[config.mk]
export PLATFORM = asap7
export DESIGN_NAME = branch_train_queue
export DESIGN_NICKNAME = d
export VERILOG_FILES = /design/src/rtl/branch_train_queue_pkg.sv /design/src/rtl/bq_entry_ram.sv /design/src/rtl/branch_train_queue.sv
export SDC_FILE = /design/constraint.sdc
export NUM_CORES = 1
export LEC_CHECK = 0
export BUFFER_PORTS_ARGS = -buffer_cell BUFx2_ASAP7_75t_R
export CORE_UTILIZATION = 35
export CORNER = TC
export CTS_CLUSTER_DIAMETER = 50
export DETAILED_ROUTE_END_ITERATION = 8
export GPL_ROUTABILITY_DRIVEN = 0
export HOLD_SLACK_MARGIN = 5.0
export PLACE_DENSITY = 0.58
export SYNTH_ARGS = -nofsm -noshare
export SYNTH_HDL_FRONTEND = slang
export SYNTH_SLANG_ARGS = --single-unit
[constraint.sdc]
# times in ps, capacitances in fF
create_clock -name clk_i -period 450 [get_ports clk_i]
set_input_delay 45 -clock clk_i [delete_from_list [all_inputs] [get_ports clk_i]]
set_output_delay 45 -clock clk_i [all_outputs]
set_load 1 [all_outputs]
[src/rtl/branch_train_queue_pkg.sv]
// Shared widths and the entry payload layout for the branch training queue.
package branch_train_queue_pkg;

  localparam int unsigned HW               = 7;
  localparam int unsigned BQ_DEPTH_DEFAULT = 8;

  typedef struct packed {
    logic [HW-1:0] pc;
    logic [HW-1:0] hist;
    logic          pred;
    logic          gpred;
    logic          lpred;
  } bq_entry_t;

  // Training "taken" bits report whether the prediction matched the outcome.
  function automatic logic is_correct(input logic pred, input logic actual);
    return pred == actual;
  endfunction

endpackage

[src/rtl/bq_entry_ram.sv]
// Per-entry prediction payload: one write port, async reads for head and resolve tag.
module bq_entry_ram
  import branch_train_queue_pkg::*;
#(
  parameter int unsigned DEPTH = BQ_DEPTH_DEFAULT,
  parameter int unsigned AW    = $clog2(DEPTH)
) (
  input  logic          clk_i,
  input  logic          i_we,
  input  logic [AW-1:0] i_waddr,
  input  bq_entry_t     i_wdata,
  input  logic [AW-1:0] i_raddr_a,
  output bq_entry_t     o_rdata_a,
  input  logic [AW-1:0] i_raddr_b,
  output logic [HW-1:0] o_hist_b,
  output logic          o_pred_b
);

  bq_entry_t r_mem [DEPTH];

  always_ff @(posedge clk_i) begin
    if (i_we) r_mem[i_waddr] <= i_wdata;
  end

  // Resolve side only needs the history and final prediction.
  assign o_rdata_a = r_mem[i_raddr_a];
  assign o_hist_b  = r_mem[i_raddr_b].hist;
  assign o_pred_b  = r_mem[i_raddr_b].pred;

endmodule

[src/rtl/branch_train_queue.sv]
// In-flight branch queue: allocates at fetch, resolves out of order, trains in order.
module branch_train_queue
  import branch_train_queue_pkg::*;
#(
  parameter int unsigned DEPTH = BQ_DEPTH_DEFAULT,
  parameter int unsigned TW    = $clog2(DEPTH)
) (
  input  logic          clk_i,
  input  logic          rst,
  input  logic          flush_i,
  input  logic          F_alloc_valid_i,
  input  logic [HW-1:0] F_PC_i,
  input  logic [HW-1:0] F_global_history_i,
  input  logic          F_predict_i,
  input  logic          F_global_predict_i,
  input  logic          F_local_predict_i,
  output logic          F_alloc_ready_o,
  output logic [TW-1:0] F_tag_o,
  input  logic          E_resolve_valid_i,
  input  logic [TW-1:0] E_tag_i,
  input  logic          E_actual_taken_i,
  output logic          ED_train_valid_o,
  output logic [HW-1:0] ED_train_global_history_o,
  output logic          ED_train_global_predict_o,
  output logic          ED_train_global_taken_o,
  output logic          MD_train_valid_o,
  output logic [HW-1:0] MD_PC_o,
  output logic [HW-1:0] MD_train_global_history_o,
  output logic          MD_train_predict_o,
  output logic          MD_train_taken_o,
  output logic          MD_train_global_predict_o,
  output logic          MD_train_global_taken_o,
  output logic          MD_train_local_predict_o,
  output logic          MD_train_local_taken_o
);

  localparam int unsigned CW = TW + 1;

  logic [DEPTH-1:0] r_valid, r_resolved, r_actual;
  logic [TW-1:0]    r_head, r_tail;
  logic [CW-1:0]    r_count;

  logic [DEPTH-1:0] w_valid_nxt, w_resolved_nxt, w_actual_nxt;
  logic [TW-1:0]    w_head_nxt, w_tail_nxt, w_res_dist, w_dist_i;
  logic [CW-1:0]    w_count_nxt;
  logic             w_res_ok, w_mis, w_alloc, w_commit, w_res_pred;
  logic [HW-1:0]    w_res_hist;
  bq_entry_t        w_wdata, w_head_entry;

  assign F_alloc_ready_o = (r_count != CW'(DEPTH));
  assign F_tag_o         = r_tail;

  assign w_wdata = '{pc: F_PC_i, hist: F_global_history_i, pred: F_predict_i,
                     gpred: F_global_predict_i, lpred: F_local_predict_i};

  bq_entry_ram #(.DEPTH(DEPTH), .AW(TW)) u_ram (
    .clk_i     (clk_i),
    .i_we      (w_alloc),
    .i_waddr   (r_tail),
    .i_wdata   (w_wdata),
    .i_raddr_a (r_head),
    .o_rdata_a (w_head_entry),
    .i_raddr_b (E_tag_i),
    .o_hist_b  (w_res_hist),
    .o_pred_b  (w_res_pred)
  );

  // A mispredict squashes the fetch-side allocation of the same cycle.
  assign w_res_ok   = E_resolve_valid_i & r_valid[E_tag_i] & ~r_resolved[E_tag_i] & ~flush_i;
  assign w_mis      = w_res_ok & (w_res_pred != E_actual_taken_i);
  assign w_alloc    = F_alloc_valid_i & F_alloc_ready_o & ~w_mis & ~flush_i;
  assign w_commit   = r_valid[r_head] & r_resolved[r_head] & ~flush_i;
  assign w_res_dist = E_tag_i - r_head;

  always_comb begin
    w_valid_nxt    = r_valid;
    w_resolved_nxt = r_resolved;
    w_actual_nxt   = r_actual;
    w_head_nxt     = r_head;
    w_tail_nxt     = r_tail;
    w_count_nxt    = r_count;
    w_dist_i       = '0;
    if (flush_i) begin
      w_valid_nxt    = '0;
      w_resolved_nxt = '0;
      w_head_nxt     = '0;
      w_tail_nxt     = '0;
      w_count_nxt    = '0;
    end else begin
      if (w_commit) begin
        w_valid_nxt[r_head]    = 1'b0;
        w_resolved_nxt[r_head] = 1'b0;
        w_head_nxt             = r_head + TW'(1);
      end
      if (w_res_ok) begin
        w_resolved_nxt[E_tag_i] = 1'b1;
        w_actual_nxt[E_tag_i]   = E_actual_taken_i;
      end
      if (w_mis) begin
        // Everything older than head-relative distance of the resolving tag survives.
        for (int i = 0; i < int'(DEPTH); i++) begin
          w_dist_i = TW'(i) - r_head;
          if (w_dist_i > w_res_dist) begin
            w_valid_nxt[i]    = 1'b0;
            w_resolved_nxt[i] = 1'b0;
          end
        end
        w_tail_nxt  = E_tag_i + TW'(1);
        w_count_nxt = CW'(w_res_dist) + CW'(1) - CW'(w_commit);
      end else begin
        w_count_nxt = r_count + CW'(w_alloc) - CW'(w_commit);
      end
      if (w_alloc) begin
        w_valid_nxt[r_tail]    = 1'b1;
        w_resolved_nxt[r_tail] = 1'b0;
        w_tail_nxt             = r_tail + TW'(1);
      end
    end
  end

  always_ff @(posedge clk_i) begin
    if (rst) begin
      r_valid                   <= '0;
      r_resolved                <= '0;
      r_actual                  <= '0;
      r_head                    <= '0;
      r_tail                    <= '0;
      r_count                   <= '0;
      ED_train_valid_o          <= 1'b0;
      ED_train_global_history_o <= '0;
      ED_train_global_predict_o <= 1'b0;
      ED_train_global_taken_o   <= 1'b0;
      MD_train_valid_o          <= 1'b0;
      MD_PC_o                   <= '0;
      MD_train_global_history_o <= '0;
      MD_train_predict_o        <= 1'b0;
      MD_train_taken_o          <= 1'b0;
      MD_train_global_predict_o <= 1'b0;
      MD_train_global_taken_o   <= 1'b0;
      MD_train_local_predict_o  <= 1'b0;
      MD_train_local_taken_o    <= 1'b0;
    end else begin
      r_valid          <= w_valid_nxt;
      r_resolved       <= w_resolved_nxt;
      r_actual         <= w_actual_nxt;
      r_head           <= w_head_nxt;
      r_tail           <= w_tail_nxt;
      r_count          <= w_count_nxt;
      ED_train_valid_o <= w_res_ok;
      MD_train_valid_o <= w_commit;
      if (w_res_ok) begin
        ED_train_global_history_o <= w_res_hist;
        ED_train_global_predict_o <= w_res_pred;
        ED_train_global_taken_o   <= is_correct(w_res_pred, E_actual_taken_i);
      end
      if (w_commit) begin
        MD_PC_o                   <= w_head_entry.pc;
        MD_train_global_history_o <= w_head_entry.hist;
        MD_train_predict_o        <= w_head_entry.pred;
        MD_train_taken_o          <= is_correct(w_head_entry.pred, r_actual[r_head]);
        MD_train_global_predict_o <= w_head_entry.gpred;
        MD_train_global_taken_o   <= is_correct(w_head_entry.gpred, r_actual[r_head]);
        MD_train_local_predict_o  <= w_head_entry.lpred;
        MD_train_local_taken_o    <= is_correct(w_head_entry.lpred, r_actual[r_head]);
      end
    end
  end

endmodule

[asap7_excerpts/config.mk]
# From asap7/config.mk (excerpt)
# A value set with ?= is a default, which the design's own settings replace.
export DONT_USE_CELLS          = *x1p*_ASAP7* *xp*_ASAP7*
export DONT_USE_CELLS          += SDF* ICG*
export MIN_ROUTING_LAYER       ?= M2
export MIN_CLK_ROUTING_LAYER   ?= M4
export MAX_ROUTING_LAYER       ?= M7
[asap7_excerpts/tech.lef]
# From asap7/lef/asap7_tech_1x_201209.lef (excerpt)
LAYER M1
  TYPE ROUTING ;
  DIRECTION VERTICAL ;
  PITCH 0.036 ;
  WIDTH 0.018 ;
END M1
LAYER M2
  TYPE ROUTING ;
  DIRECTION HORIZONTAL ;
  WIDTH 0.018 ;
  PITCH 0.045 0.036 ;
END M2
LAYER M3
  TYPE ROUTING ;
  DIRECTION VERTICAL ;
  PITCH 0.036 ;
  WIDTH 0.018 ;
END M3
LAYER M4
  TYPE ROUTING ;
  DIRECTION HORIZONTAL ;
  PITCH 0.048 ;
  WIDTH 0.024 ;
END M4
LAYER M5
  TYPE ROUTING ;
  DIRECTION VERTICAL ;
  PITCH 0.048 ;
  WIDTH 0.024 ;
END M5
LAYER M6
  TYPE ROUTING ;
  DIRECTION HORIZONTAL ;
  PITCH 0.064 ;
  WIDTH 0.032 ;
END M6
LAYER M7
  TYPE ROUTING ;
  DIRECTION VERTICAL ;
  PITCH 0.064 ;
  WIDTH 0.032 ;
  TYPE ROUTING ;
  DIRECTION VERTICAL ;
END M7
# From asap7/lef/asap7sc7p5t_28_R_1x_220121a.lef (excerpt)
SITE asap7sc7p5t
  CLASS CORE ;
  SIZE 0.054 BY 0.270 ;
END asap7sc7p5t
[asap7_excerpts/setRC.tcl]
# From asap7/setRC.tcl (excerpt)
# kohm/um and fF/um, for estimates until the routed wires are extracted.
set_layer_rc -layer M2 -resistance 4.62311E-02 -capacitance 1.84542E-01
set_layer_rc -layer M3 -resistance 3.63251E-02 -capacitance 1.53955E-01
set_layer_rc -layer M4 -resistance 2.03083E-02 -capacitance 1.89434E-01
set_layer_rc -layer M5 -resistance 1.93005E-02 -capacitance 1.71593E-01
set_layer_rc -layer M6 -resistance 1.18619E-02 -capacitance 1.76146E-01
set_layer_rc -layer M7 -resistance 1.25311E-02 -capacitance 1.47030E-01
set_wire_rc -signal -resistance 3.23151E-02 -capacitance 1.73323E-01
set_wire_rc -clock -resistance 5.13971E-02 -capacitance 1.44549E-01
[asap7_excerpts/cells.lib]
/* Excerpt of the cell library that the flow read, with its values unchanged. Cells: for some kinds
   of gate, the type with the most total area after synthesis (run 1). It also covers part of the
   worst setup path after layout (run 1). Some of that path's arcs have their delay table, in full.
   All files have the units and conditions of the first. Everything else is left out. */
/* asap7/lib/NLDM/asap7sc7p5t_AO_RVT_TT_nldm_211120.lib.gz */
library (asap7sc7p5t_AO_RVT_TT_nldm_211120) {
  delay_model : table_lookup;
  capacitive_load_unit (1,ff);
  leakage_power_unit : "1pW";
  time_unit : "1ps";
  voltage_unit : "1V";
  nom_temperature : 25;
  nom_voltage : 0.7;
  operating_conditions (PVT_0P7V_25C) {
    process : 1;
    temperature : 25;
    voltage : 0.7;
  }
  lu_table_template (delay_template_7x7_x1) {
    variable_1 : input_net_transition;
    variable_2 : total_output_net_capacitance;
  }
  cell (AO21x1_ASAP7_75t_R) {
    area : 0.08748;
    leakage_power () {
      value : 121.333;
    }
    pin (Y) {
      direction : output;
      function : "(A1 * A2) + (B)";
    }
    pin (A1) {
      direction : input;
      capacitance : 0.556025;
    }
    pin (A2) {
      direction : input;
      capacitance : 0.57002;
    }
    pin (B) {
      direction : input;
      capacitance : 0.570737;
    }
  }
  cell (AO21x2_ASAP7_75t_R) {
    area : 0.10206;
    pin (Y) {
      direction : output;
      function : "(A1 * A2) + (B)";
      timing () {
        related_pin : "A1";
        timing_sense : positive_unate;
        timing_type : combinational;
        cell_fall (delay_template_7x7_x1) {
          index_1 ("5, 10, 20, 40, 80, 160, 320");
          index_2 ("1.44, 2.88, 5.76, 11.52, 23.04, 46.08, 92.16");
          values ( \
            "24.2869, 27.7812, 33.5188, 43.5906, 62.6349, 100.13, 174.899", \
            "25.6917, 29.1681, 34.9186, 45.0047, 64.0458, 101.542, 176.311", \
            "28.9825, 32.4551, 38.2093, 48.3022, 67.3462, 104.846, 179.63", \
            "35.1656, 38.66, 44.4161, 54.5548, 73.5718, 111.081, 185.851", \
            "44.5791, 48.2551, 54.2084, 64.4383, 83.5897, 121.102, 195.862", \
            "57.4978, 61.4716, 67.5228, 78.0676, 97.2472, 134.912, 209.729", \
            "75.2702, 79.7476, 86.4822, 97.1886, 116.34, 153.848, 228.79" \
          );
        }
      }
    }
    pin (A1) {
      direction : input;
      capacitance : 0.556339;
    }
    pin (A2) {
      direction : input;
      capacitance : 0.5718;
    }
    pin (B) {
      direction : input;
      capacitance : 0.572446;
    }
  }
}
/* asap7/lib/NLDM/asap7sc7p5t_OA_RVT_TT_nldm_211120.lib.gz */
library (asap7sc7p5t_OA_RVT_TT_nldm_211120) {
  lu_table_template (delay_template_7x7_x1) {
    variable_1 : input_net_transition;
    variable_2 : total_output_net_capacitance;
  }
  cell (OA211x2_ASAP7_75t_R) {
    area : 0.11664;
    leakage_power () {
      value : 158.446;
    }
    pin (Y) {
      direction : output;
      function : "(A1 * B * C) + (A2 * B * C)";
    }
    pin (A1) {
      direction : input;
      capacitance : 0.488092;
    }
    pin (A2) {
      direction : input;
      capacitance : 0.516908;
    }
    pin (B) {
      direction : input;
      capacitance : 0.393812;
    }
    pin (C) {
      direction : input;
      capacitance : 0.404454;
    }
  }
  cell (OAI21x1_ASAP7_75t_R) {
    area : 0.11664;
    pin (Y) {
      direction : output;
      function : "(!A1 * !A2) + (!B)";
      timing () {
        related_pin : "A2";
        timing_sense : negative_unate;
        timing_type : combinational;
        cell_fall (delay_template_7x7_x1) {
          index_1 ("5, 10, 20, 40, 80, 160, 320");
          index_2 ("0.72, 1.44, 2.88, 5.76, 11.52, 23.04, 46.08");
          values ( \
            "7.93771, 10.0274, 14.1564, 22.3488, 38.6922, 71.3622, 136.674", \
            "9.15038, 11.2579, 15.4091, 23.6117, 39.9646, 72.624, 137.934", \
            "11.1191, 13.4981, 17.8524, 26.0543, 42.4635, 75.1129, 140.378", \
            "14.0621, 16.9359, 21.9755, 30.9006, 47.2554, 79.7916, 145.194", \
            "17.9028, 21.7487, 28.0838, 38.6772, 56.7831, 89.4328, 155.082", \
            "22.6691, 27.8013, 36.4449, 50.1675, 72.1214, 108.749, 174.267", \
            "28.2211, 35.3071, 47.0391, 65.5644, 94.2023, 138.655, 212.516" \
          );
        }
      }
    }
    pin (A1) {
      direction : input;
      capacitance : 1.1124;
    }
    pin (A2) {
      direction : input;
      capacitance : 0.952497;
    }
    pin (B) {
      direction : input;
      capacitance : 1.25069;
    }
  }
}
/* asap7/lib/NLDM/asap7sc7p5t_SEQ_RVT_TT_nldm_220123.lib */
library (asap7sc7p5t_SEQ_RVT_TT_nldm_220123) {
  cell (DFFHQNx1_ASAP7_75t_R) {
    area : 0.2916;
    leakage_power () {
      value : 229.737;
    }
    pin (QN) {
      direction : output;
      function : "IQN";
    }
    pin (CLK) {
      direction : input;
      capacitance : 0.474736;
    }
    pin (D) {
      direction : input;
      capacitance : 0.558822;
    }
    ff (IQN,IQNN) {
      clocked_on : "CLK";
      next_state : "!D";
    }
  }
}
/* asap7/lib/NLDM/asap7sc7p5t_SIMPLE_RVT_TT_nldm_211120.lib.gz */
library (asap7sc7p5t_SIMPLE_RVT_TT_nldm_211120) {
  cell (NAND2x1_ASAP7_75t_R) {
    area : 0.08748;
    leakage_power () {
      value : 91.2355;
    }
    pin (Y) {
      direction : output;
      function : "(!A) + (!B)";
    }
    pin (A) {
      direction : input;
      capacitance : 0.990183;
    }
    pin (B) {
      direction : input;
      capacitance : 0.990331;
    }
  }
}
After elaboration in Yosys (flattened, before gate mapping)

Memory sizes are Yosys's and may differ from the RTL's. A register that Yosys moved wholly into a read port is not among the register bits.
Index checks and enable logic that the tools add are counted.

Register bits: 65
RAM bits: 136
Bits of input ports: 26
Output and inout bits: 35
Memories kept: 1

Add/subtract/negate cells: 16
Magnitude comparators: 14
Equality and inequality tests: 6
Mux-type cells: 50
Bitwise logic cells: 19
Reduce and logical (&&, ||, !) cells: 6

Memories:

| memory      | words | bits a word | read ports | clocked after memory_dff | wr ports | RTL line           | RTL |
|---|---|---|---|---|---|---|---|
| u_ram.r_mem | 8     | 17          | 2          | 1                        | 1        | bq_entry_ram.sv:19 | `bq_entry_t r_mem [DEPTH];` |

Operators with widths:

| operator                                                                             | count |
|---|---|
| 8-bit two-way mux                                                                    | 10 |
| 1-bit two-way mux                                                                    | 26 |
| 8-bit bitwise AND                                                                    | 3 |
| 3-bit greater-than comparator                                                        | 8 |
| 8-bit inverter                                                                       | 2 |
| 8-bit OR                                                                             | 2 |
| 1-bit binary-select mux with 3-bit select                                            | 5 |
| 3-bit by 4-bit less-than comparator with 1-bit output (second input constant)        | 3 |
| 3-bit two-way mux                                                                    | 4 |
| 3-bit subtractor (first input constant)                                              | 4 |
| 3-bit by 1-bit adder with 3-bit output (second input constant)                       | 3 |
| 1-bit bitwise AND                                                                    | 9 |
| 1-bit demux with 3-bit select                                                        | 3 |
| 3-bit by 1-bit greater-or-equal comparator with 1-bit output (second input constant) | 3 |
| 8-bit bitwise mux                                                                    | 1 |
| 4-bit by 1-bit subtractor with 4-bit output                                          | 2 |
| 1-bit by 3-bit subtractor with 3-bit output (first input constant)                   | 2 |
| 2-bit by 3-bit subtractor with 3-bit output (first input constant)                   | 2 |
| 3-bit by 1-bit adder with 4-bit output (second input constant)                       | 1 |
| 4-bit by 1-bit adder with 4-bit output                                               | 1 |
| 1-bit equality test                                                                  | 4 |
| 4-bit two-way mux                                                                    | 1 |
| 4-bit != test (second input constant)                                                | 1 |
| 1-bit logical AND                                                                    | 3 |
| 6 further kinds                                                                      | 8 |

Logic depth before layout (Yosys ltp)

Gate-level depths: netlist (run 1).

Depth after elaboration: 15
Gate-level depth with buffers: 15
Mapped depth without buffers: 11

Cells and area by module

Synthesis (run 1) repeated with hierarchy kept, for this count alone.

Cell total of the unflattened synthesis: 1283
Area total of the unflattened synthesis: 158.353 µm²

By module, submodules not included:

| module             | times used | cells an instance | area each (µm²) |
|---|---|---|---|
| bq_entry_ram       | 1          | 798               | 99.319 |
| branch_train_queue | 1          | 485               | 59.034 |

Worst setup path after synthesis (run 1)

OpenSTA, ideal clock, no wires.

Path type: register to register
From: register r_head[1]
To: register r_count[2]
Library setup time: 20.1 ps
Arrival time: 455.0 ps
Required time: 429.9 ps
Setup slack: -25.1 ps
Stages on the path, launching flop included: 14
Path buffers: 3
Clock period less this slack: 475.1 ps
Cells stage by stage: DFFHQNx1 -> BUFx2 -> OR3x1 -> OA211x2 -> OR3x1 -> AO21x1 -> BUFx2 -> BUFx2 -> AOI21x1 -> OAI21x1 -> FAx1 -> XNOR2x2 -> XNOR2x2 -> OA211x2

Cells in the longest elaborated chain, start to end: 6

Ends and longest elaborated chain:

| what                                                                           | RTL line                  | RTL |
|---|---|---|
| from (decl)                                                                    | branch_train_queue.sv:40  | `logic [TW-1:0] r_head, r_tail;` |
| from (signal assigned)                                                         | branch_train_queue.sv:146 | `r_head <= w_head_nxt;` |
| branches (longest 5 deep; another with 3-bit by 1-bit adder with 4-bit output) | -                         |  |
| 4-bit two-way mux (*)                                                          | branch_train_queue.sv:99  | `if (w_mis) begin` |
| to (signal assigned)                                                           | branch_train_queue.sv:148 | `r_count <= w_count_nxt;` |
| to (decl)                                                                      | branch_train_queue.sv:41  | `logic [CW-1:0] r_count;` |

Mark *: on every way between the ends. The select of a mux whose other input is x is not followed.
A chain may end at the register's enable or synchronous reset.

Worst setup path after layout (run 1)

Same ends and word-level chain as after synthesis.

The excerpt's cells in the synthesized netlist (run 1)

Cells by type:

| cell             | count | area of all instances (µm²) |
|---|---|---|
| DFFHQNx1         | 204   | 59.486 |
| NAND2x1          | 150   | 13.122 |
| AO21x1           | 142   | 12.422 |
| OA211x2          | 103   | 12.014 |
| AO21x2           | 9     | 0.919 |
| OAI21x1          | 7     | 0.816 |
| other types (37) | 637   | 55.681 |
| total            | 1252  | 154.461 |

Slew, load and delay along the final worst setup path (run 1)

Loads are pin plus wire capacitance. Wire resistance can move a delay away from a plain table lookup.

Path type: register to register
Clock arrival at the launching flip-flop: 102.4 ps

Arcs:

| cell     | timing arc | edge in and out | input wire delay (ps) | input transition (ps) | output load (fF) | cell delay (ps) | output arrival (ps) |
|---|---|---|---|---|---|---|---|
| DFFHQNx1 | CLK -> QN  | rise -> rise    | 0.0                   | 15.1                  | 7.92             | 84.6            | 186.9 |
| INVx1    | A -> Y     | rise -> fall    | 0.9                   | 81.9                  | 8.96             | 58.8            | 246.7 |
| OA211x2  | A1 -> Y    | fall -> fall    | 0.7                   | 78.2                  | 2.39             | 50.7            | 298.0 |
| OR3x1    | B -> Y     | fall -> fall    | 0.1                   | 19.1                  | 0.80             | 31.1            | 329.3 |
| AO21x2   | A1 -> Y    | fall -> fall    | 0.1                   | 13.3                  | 4.15             | 32.5            | 361.9 |
| AOI21x1  | B -> Y     | fall -> rise    | 0.6                   | 21.4                  | 1.72             | 19.4            | 381.9 |
| OAI21x1  | A2 -> Y    | rise -> fall    | 0.1                   | 30.2                  | 1.97             | 16.9            | 398.9 |
| FAx1     | A -> CON   | fall -> rise    | 0.2                   | 23.0                  | 1.04             | 27.2            | 426.3 |
| XNOR2x2  | A -> Y     | rise -> fall    | 0.1                   | 41.6                  | 0.89             | 42.1            | 468.4 |
| XNOR2x2  | B -> Y     | fall -> rise    | 0.1                   | 10.1                  | 0.73             | 28.1            | 496.6 |
| OA211x2  | A2 -> Y    | rise -> rise    | 0.1                   | 9.8                   | 0.64             | 24.6            | 521.3 |

Arrival time: 521.3 ps
Required time: 537.6 ps
Setup slack: 16.2 ps

==> results.ini, run 1 <==
[finish]
instances_no_fill=1540
area_delta_synth_final_pct=11.9
fill_cells=2223
nNetsFinal=1397
drive_above_1_share_pct=38.3
stdcell_area_um2=173
diodes=0
finish.utilization_pct=39.7

[setup_path]
reg2reg_depth=10
path_class=register to register
r2r_slack_ps=16
r2r-end=r_count[2]
crit_chain=INVx1 > OA211x2 > OR3x1 > AO21x2 > AOI21x1 > OAI21x1 > FAx1 > XNOR2x2 > XNOR2x2 > OA211x2
slowest_delay_ps=85
cp-start-kind=register
end_kind=register
cp.arrival_ps=521
critPathTopFamily=compound AO/OA/AOI/OAI gates
crit_path_top_delay_cell=DFFHQNx1
r2r_start=r_head[1]
cp-startpoint=r_head[1]
crit_cells=10
path_buf_inv=1
path_max_fanout=10
cp-endpoint=r_count[2]
cp.required_ps=538

[synthesis]
netlist_area_um2=154
ys_top_cells_by_area=DFFHQNx1, NAND2x1, AO21x1, OA211x2, AND2x2
synth_top_area_share_pct=38.5
synthDistinctLibCells=43
yosys_warnings=1
yosysSeqAreaShare_pct=38.5
synth_compound_area_share_pct=24.3
async_flop_share_pct=0
syn_nets=1281
synth-adder-area-share_pct=0.906
synth-simple-area-share_pct=25.4
yosys.area.top_type=DFFHQNx1
ys_ff_latch=204
synth_xor_area_share_pct=1.97
ys.flop_type=DFFHQNx1
synth_comb_area_leader=simple AND/OR/NAND/NOR gates
syn_avg_cell_area_um2=0.123
synth_cells=1252

[timing]
slew_headroom_pct=23.0
finalSetupTns_ps=0
finalCritPeriodShare_pct=96.4
max_freq_ghz=2.31
rsz0062_at_grt=false
min_period_ps=434
timing.hold.ws_ps=8.92
drv_slew=0
worstMarginPinSlew_ps=246
setup_viol=0
hold_viol_final=0
fin_worst_skew_ps=8.08

[route]
vias=11600
ant_nets=0
route.detailed.drc=0
wl_per_cell_um=2.61
firstDrtPassIters=4
routed_via_density=7.50
drt_iter0_markers=237
wirelength_um=4030

[die]
boundaryPins=61
rows=77
die_h_um=23.0
coreArea_um2=436
die_w_um=23.0
initial_core_util_pct=35.5
dieArea_um2=529

[flow_run]
cap_violations=0

[run_status]
status=complete, no violations

[global_routing]
grt_usage_pct=8.96
grt_pass1_wl_um=5960
grt_max_degree=72
overflow=0
grt_pass1_vias=10300

[clock_network]
cts_made_buffers=27
cts_root_buf=BUFx4
insertion_delay_ps=102
cts_tree=built
hold_buffers=57
h-tree-depth=1
numClockSinks=204
cts_setup_buffers=0
cts_resized=0
cts.clk_slew.worst_paths_ps=17
cts_max_path_buffers=3

[placed_design]
io_buffers=60
dpl_cell_area_um2=162
dp.cells=1435
hpwl_um=2630

[hold_path]
hold_path_depth=4
hold_class=primary input to register

[power]
ir_drop_v=0.00258
powerDensity_mw_per_mm2=7790
p_leak_uw=0.167

[cells in the final DEF (no fill, tap or decap), types with 24 or more instances in the layout]
cell type	instances
DFFHQNx1	203
BUFx8	24
AND2x2	76
INVx1	148
OR3x1	64
OA21x2	50
AO21x1	141
BUFx3	42
AND3x1	32
BUFx2	123
NOR2x1	63
OA211x2	103
NAND2x1	150
[synthesized netlist by cell type, types with 3 or more instances]
master / instances
AND2x2: 76
AND3x1: 32
AND4x1: 11
AND4x2: 3
AO21x1: 142
AO21x2: 9
AO32x1: 4
AOI211x1: 7
AOI21x1: 3
BUFx2: 55
BUFx3: 18
BUFx4f: 3
BUFx6f: 7
DFFHQNx1: 204
FAx1: 3
INVx1: 149
INVx2: 3
MAJx2: 6
NAND2x1: 150
NOR2x1: 63
NOR3x1: 4
OA211x2: 103
OA21x2: 50
OA222x2: 9
OA22x2: 11
OAI21x1: 7
OR2x2: 13
OR3x1: 64
OR4x1: 7
XNOR2x2: 16
XOR2x2: 3
[sequential cells by signal, summed over array words and instances (netlist names), 3 cells and up, named ones only]
name	cells
r_head	3
MD_train_global_history_o	7
u_ram.r_mem	136
MD_PC_o	7
r_valid	8
F_tag_o	3
ED_train_global_history_o	7
r_count	4
r_resolved	8
r_actual	8
[worst min path at each step]
| stage | startpoint | end | slack (ps) |
|---|---|---|---|
| finish | rst | ED_train_global_history_o[6] | 9 |
| floorplan | F_local_predict_i | u_ram.r_mem[7][0] | 53 |
| CTS | E_tag_i[0] | F_tag_o[0] | 6 |
| detailed placement | ED_train_global_history_o[2] | ED_train_global_history_o[2] | 59 |
| global placement | ED_train_global_history_o[6] | ED_train_global_history_o[6] | 59 |
| global route | rst | ED_train_global_history_o[2] | 6 |
[layout make-up]
class	count	area [um2]	area share, %
clock buffers	45	6.65	3.85
clock inverters	2	0.219	0.127
inverters	152	6.71	3.88
multi-input cells	813	81.3	47.1
flip-flops and latches	204	59.5	34.4
well taps	154	4.49	2.60
repair buffers	170	13.9	8.02
[per-layer routing]
metal  track usage [%]  up-vias  routed length, um
M1                   -     4448                  -
M2                21.6     6448               1680
M3                18.5      591               1960
M4                2.16       70                316
M5                1.05        0                 69
M6                   0        0                  0
M7                   0        -                  0
[metrics by stage]
| stage | worst slack (ps) | total power [uW] |
|---|---|---|
| after floorplan | -15.3 | 843 |
| after global placement | 12.7 | 872 |
| after detailed placement | 9.12 | 873 |
| after CTS | 20.2 | 1350 |
| after global routing | 4.31 | 1380 |
| final | 16.2 | 1350 |
[report_power, final]
part,switching [uW],internal (uW)
combinational,84.8,123
sequential,42.3,617
clock,206,273
[worst reg2reg max path, stage delays in order (launching register included)]
cell and delay [ps]:
DFFHQNx1 85, INVx1 60, OA211x2 51, OR3x1 31, AO21x2 33, AOI21x1 20, OAI21x1 17, FAx1 27
XNOR2x2 42, XNOR2x2 28, OA211x2 25
[logic make-up after synthesis]
family                   count (synthesis)
AO/OA/AOI/OAI                          352
XOR/XNOR                                19
adder cells (fa/ha/maj)                  9
buffers and inverters                  235
flip-flops                             204
AND/OR/NAND/NOR                        433
(Power assumes the default switching activity.)
==> inputs of run 2 (changes only) <==
Settings changed: ABC_AREA set to 0, CORE_MARGIN set to 1.5, PLACE_DENSITY 0.58 to 0.52.
==> run 2 against run 1 <==
  * Clock skew fell by 0.27 ps
  * Largest power group unchanged
  * Global-route usage fell by 0.59 points
  * Sequential power about the same
  * Non-clock buffer count is the same
  * Highest routed layer unchanged
  * Sequential cell count did not move
  * Routed wire length is 3.7% higher
  * Critical path depth is 2 lower
  * Worst hold slack gained 1.5 ps
  * Register-to-register slack better by 4 ps
  * Utilization is 0.097 points lower
  * Via count decreased by 0.78%
==> results.ini, run 2 (same netlist as run 1, synthesis figures left out) <==
[run_status]
status=complete, no violations

[setup_path]
path_class=register to register
r2r_start=r_head[1]
path_max_fanout=10
end_kind=register
crit_chain=INVx1 > FAx1 > AO22x1 > AO21x1 > MAJx2 > NAND3x1 > AND3x1 > OA21x2
critPathTopFamily=adder cells
path_buf_inv=1
slowest_delay_ps=90
cp.arrival_ps=518
reg2reg_depth=8
r2r_slack_ps=20
cp.required_ps=538
cp-startpoint=r_head[1]
crit_path_top_delay_cell=FAx1
cp-start-kind=register
r2r-end=r_valid[4]

[timing]
finalCritPeriodShare_pct=95.4
max_freq_ghz=2.33
rsz0062_at_grt=false
worstMarginPinSlew_ps=183
hold_viol_final=0
timing.hold.ws_ps=10.4
fin_worst_skew_ps=7.81
min_period_ps=430
setup_viol=0
slew_headroom_pct=42.9
finalSetupTns_ps=0
drv_slew=0

[die]
die_w_um=24.0
coreArea_um2=436
dieArea_um2=576
initial_core_util_pct=35.5
die_h_um=24.0
boundaryPins=61
rows=77

[placed_design]
hpwl_um=2800
io_buffers=60
dpl_cell_area_um2=162

[finish]
drive_above_1_share_pct=38.1
top_register=u_ram.r_mem
area_delta_synth_final_pct=11.6
nNetsFinal=1396
final_common_cell=DFFHQNx1
stdcell_area_um2=172
multi_input_area_um2=81.3
final_cell_mix=DFFHQNx1, NAND2x1, INVx1
diodes=0
largest_reg_flops=136
seqCellArea_um2=59.5
fill_cells=2187

[hold_path]
hold_class=primary input to register
hold_end=ED_train_global_history_o[3]
hold_path_depth=4
hold_path_startpoint=rst

[clock_network]
cts_resized=0
insertion_delay_ps=102
numClockSinks=204
h-tree-depth=1
cts_setup_buffers=0
cts.clk_slew.worst_paths_ps=15
hold_buffers=55
cts_root_buf=BUFx4
cts_made_buffers=26
cts_tree=built
cts_max_path_buffers=3

[route]
firstDrtPassIters=4
vias=11500
wirelength_um=4170
drt_iter0_markers=207
route.detailed.drc=0
ant_nets=0
routed_via_density=7.47
wl_per_cell_um=2.72

[global_routing]
grt_pass1_wl_um=6080
overflow=0
grt_usage_pct=8.37
grt_pass1_vias=10200
grt_max_degree=45

[power]
finalPower_uw=1330
p_leak_uw=0.166
ir_drop_v=0.00273
powerDensity_mw_per_mm2=7720

[flow_run]
cap_violations=0

-- run 2: through the flow --
stage          setup WS (ps)  instances  util (%)
5_1_grt                 11.3       1536      39.6
4_1_cts                 23.8       1536      39.6
3_5_place_dp            13.3       1438      37.2
2_1_floorplan          -15.3       1252         -
3_3_place_gp            15.9       1438      37.2
6_report                20.5       1536      39.6
-- run 2: how the worst max path moves through the flow --
stage | endpoint | slack (ps) | depth (start not counted)
floorplan | r_count[2] | -15 | 14
detailed placement | r_count[2] | 13 | 12
global placement | r_count[2] | 16 | 12
global route | r_count[3] | 11 | 9
CTS | r_count[3] | 24 | 9
finish | r_valid[4] | 20 | 8
-- run 2: final cells by class --
type / count / share of cell area (%)
clock buffers: 43 / 3.75
multi-input cells: 813 / 47.2
repair buffers: 170 / 8.03
well taps: 154 / 2.61
flip-flops and latches: 204 / 34.5
inverters: 152 / 3.89
-- run 2: where the power goes --
part / internal, uW / switching (uW) / total [uW] / leakage (uW)
Clock: 266 / 196 / 462 / 0.00854
Sequential: 617 / 43.8 / 661 / 0.0453
Combinational: 123 / 85.1 / 208 / 0.112
-- run 2: tightest hold or removal path: cells and delay by family --
kind	cells	cell delay (ps)
buf+inv	3	66
compound gates	1	13
-- run 2: routing by layer --
layer / global-route usage, % / up-vias / wire length [um] / share of wire (%)
M1: - / 4443 / - / -
M2: 19.9 / 6354 / 1740 / 42
M3: 17.1 / 562 / 2000 / 48
M4: 1.77 / 108 / 307 / 7.4
M5: 1.74 / 0 / 131 / 3.1
M6: 0 / 0 / 0 / 0
M7: 0 / - / 0 / 0
==> inputs of run 3 (changes only) <==
Settings changed: PLACE_DENSITY 0.52 to not set, PLACE_DENSITY_LB_ADDON set to 0.1.
==> run 3 against run 2 <==
  * Clock-buffer cell count grew 9
  * Cell area rose by 1.4%
  * Die area stayed put
  * Utilization grew 0.55 points
  * Global-route usage up 0.40 points
  * Clock power rose by 20%
  * Highest routed layer unchanged
  * Sequential power hardly changed
  * Sequential cell count unchanged
  * Critical path depth grew 3
==> results.ini, run 3 (same netlist as run 1, synthesis figures left out) <==
[run_status]
status=complete, no violations

[finish]
nNetsFinal=1404
largest_reg_flops=136
area_delta_synth_final_pct=13.1
final_cell_mix=DFFHQNx1, NAND2x1, INVx1
top_register=u_ram.r_mem
finish.utilization_pct=40.1
diodes=0
drive_above_1_share_pct=38.8
final_common_cell=DFFHQNx1

[route]
firstDrtPassIters=5
top_layer=M5
routed_via_density=7.43
wirelength_um=4340
wl_per_cell_um=2.80
dr_wl_m3_um=2140
m2_length_um=1840
route.detailed.drc=0
drt_iter0_markers=200
wl_m4_um=226
ant_nets=0
vias=11500

[clock_network]
cts.clk_slew.worst_paths_ps=15
cts_resized=0
h-tree-depth=1
cts_tree=built
cts_made_buffers=28
cts_max_path_buffers=3
numClockSinks=204
cts_root_buf=BUFx4
insertion_delay_ps=105

[placed_design]
io_buffers=60
hpwl_um=2870
place_ws_ps=0.947

[timing]
fin_worst_skew_ps=8.19
setup_viol=0
drv_slew=0
slew_headroom_pct=42.9
hold_viol_final=0
rsz0062_at_grt=false
timing.hold.ws_ps=8.71
min_period_ps=417
worstMarginPinSlew_ps=183
finalCritPeriodShare_pct=92.6
setup_slack_ps=33.4
max_freq_ghz=2.40

[setup_path]
cp.arrival_ps=505
end_kind=register
cp-start-kind=register
path_class=register to register
cp.required_ps=539
path_max_fanout=34

[flow_run]
cap_violations=0

[power]
p_sw_share_pct=24.1
combPwrFrac_pct=14.8
powerDensity_mw_per_mm2=8160
p_clk_share_pct=38.8
p_seq_share_pct=46.3
ir_drop_v=0.00232
p_sw_uw=343
p_leak_uw=0.170
p_int_uw=1080

[die]
die_w_um=24.0
dieArea_um2=576
initial_core_util_pct=35.5
coreArea_um2=436
die_h_um=24.0
boundaryPins=61
rows=77

[global_routing]
grt_usage_pct=8.77
grt_pass1_wl_um=6320
overflow=0
grt_max_degree=55
grt_pass1_vias=10300

[hold_path]
hold_class=primary input to register

## run 3: cell count changes in the layout (fill, tap and decap cells not counted), moves of 2 or more
cell	previous run	this run
BUFx4f	6	11
BUFx2	123	127
BUFx10	2	5
BUFx3	44	42
BUFx6f	11	13
BUFx8	23	25
## run 3: final timing paths
| path | start | to | slack, ps | depth (start not counted) |
|---|---|---|---|---|
| setup / recovery | u_ram.r_mem[1][2] | u_ram.r_mem[2][6] | 33 | 11 |
| setup reg to reg | u_ram.r_mem[1][2] | u_ram.r_mem[2][6] | 33 | 11 |
| hold reg to reg | ED_train_global_history_o[5] | ED_train_global_history_o[5] | 59 | 1 |
| hold / removal | rst | ED_train_global_history_o[5] | 9 | 4 |
## run 3: cell type report
cell class | instances | area, um2
fill | 2291 | 261
multi-input combinational | 813 | 81.3
sequential | 204 | 59.5
timing repair buffer | 176 | 14.5
clock buffer | 52 | 8.16
inverter | 152 | 6.71
tap | 154 | 4.49
## run 3: repair_timing
| item | 4_1_cts | 5_1_grt |
|---|---|---|
| setup buffers | 0 | 0 |
| hold buffers | 60 | 0 |
| endpoints found under the hold margin | 149 | 0 |
## run 3: worst max-delay path: stages, from the launching register on
cell and delay [ps]:
DFFHQNx1 66, NAND2x1 12, OA211x2 38, OR3x1 36
AND3x1 20, OR4x2 51, BUFx3 35, AND4x1 30
BUFx6f 32, NOR2x1 19, AO21x1 19, BUFx2 18
## run 3: power by group through the flow
stage	clock network (uW)	registers [uW]	logic (uW)
final	554	660	211
after detailed placement	0	678	198
after floorplan	0	671	172
after CTS	561	661	211
after global placement	0	678	198
after global routing	581	663	222
## run 3: stage by stage
stage                     power, uW  instance area, um2  instances  TNS [ps]
after floorplan                 843                 155       1252     -15.3
after global placement          876                 162       1439         0
after detailed placement        876                 162       1439         0
after CTS                      1430                 175       1551         0
after global routing           1470                 175       1551         0
final                          1430                 175       1551         0
## run 3: per-layer routing
layer	vias up	track usage, %
M1	4467	-
M2	6494	20.7
M3	471	18.3
M4	89	1.60
M5	0	1.81
M6	0	0
M7	-	0
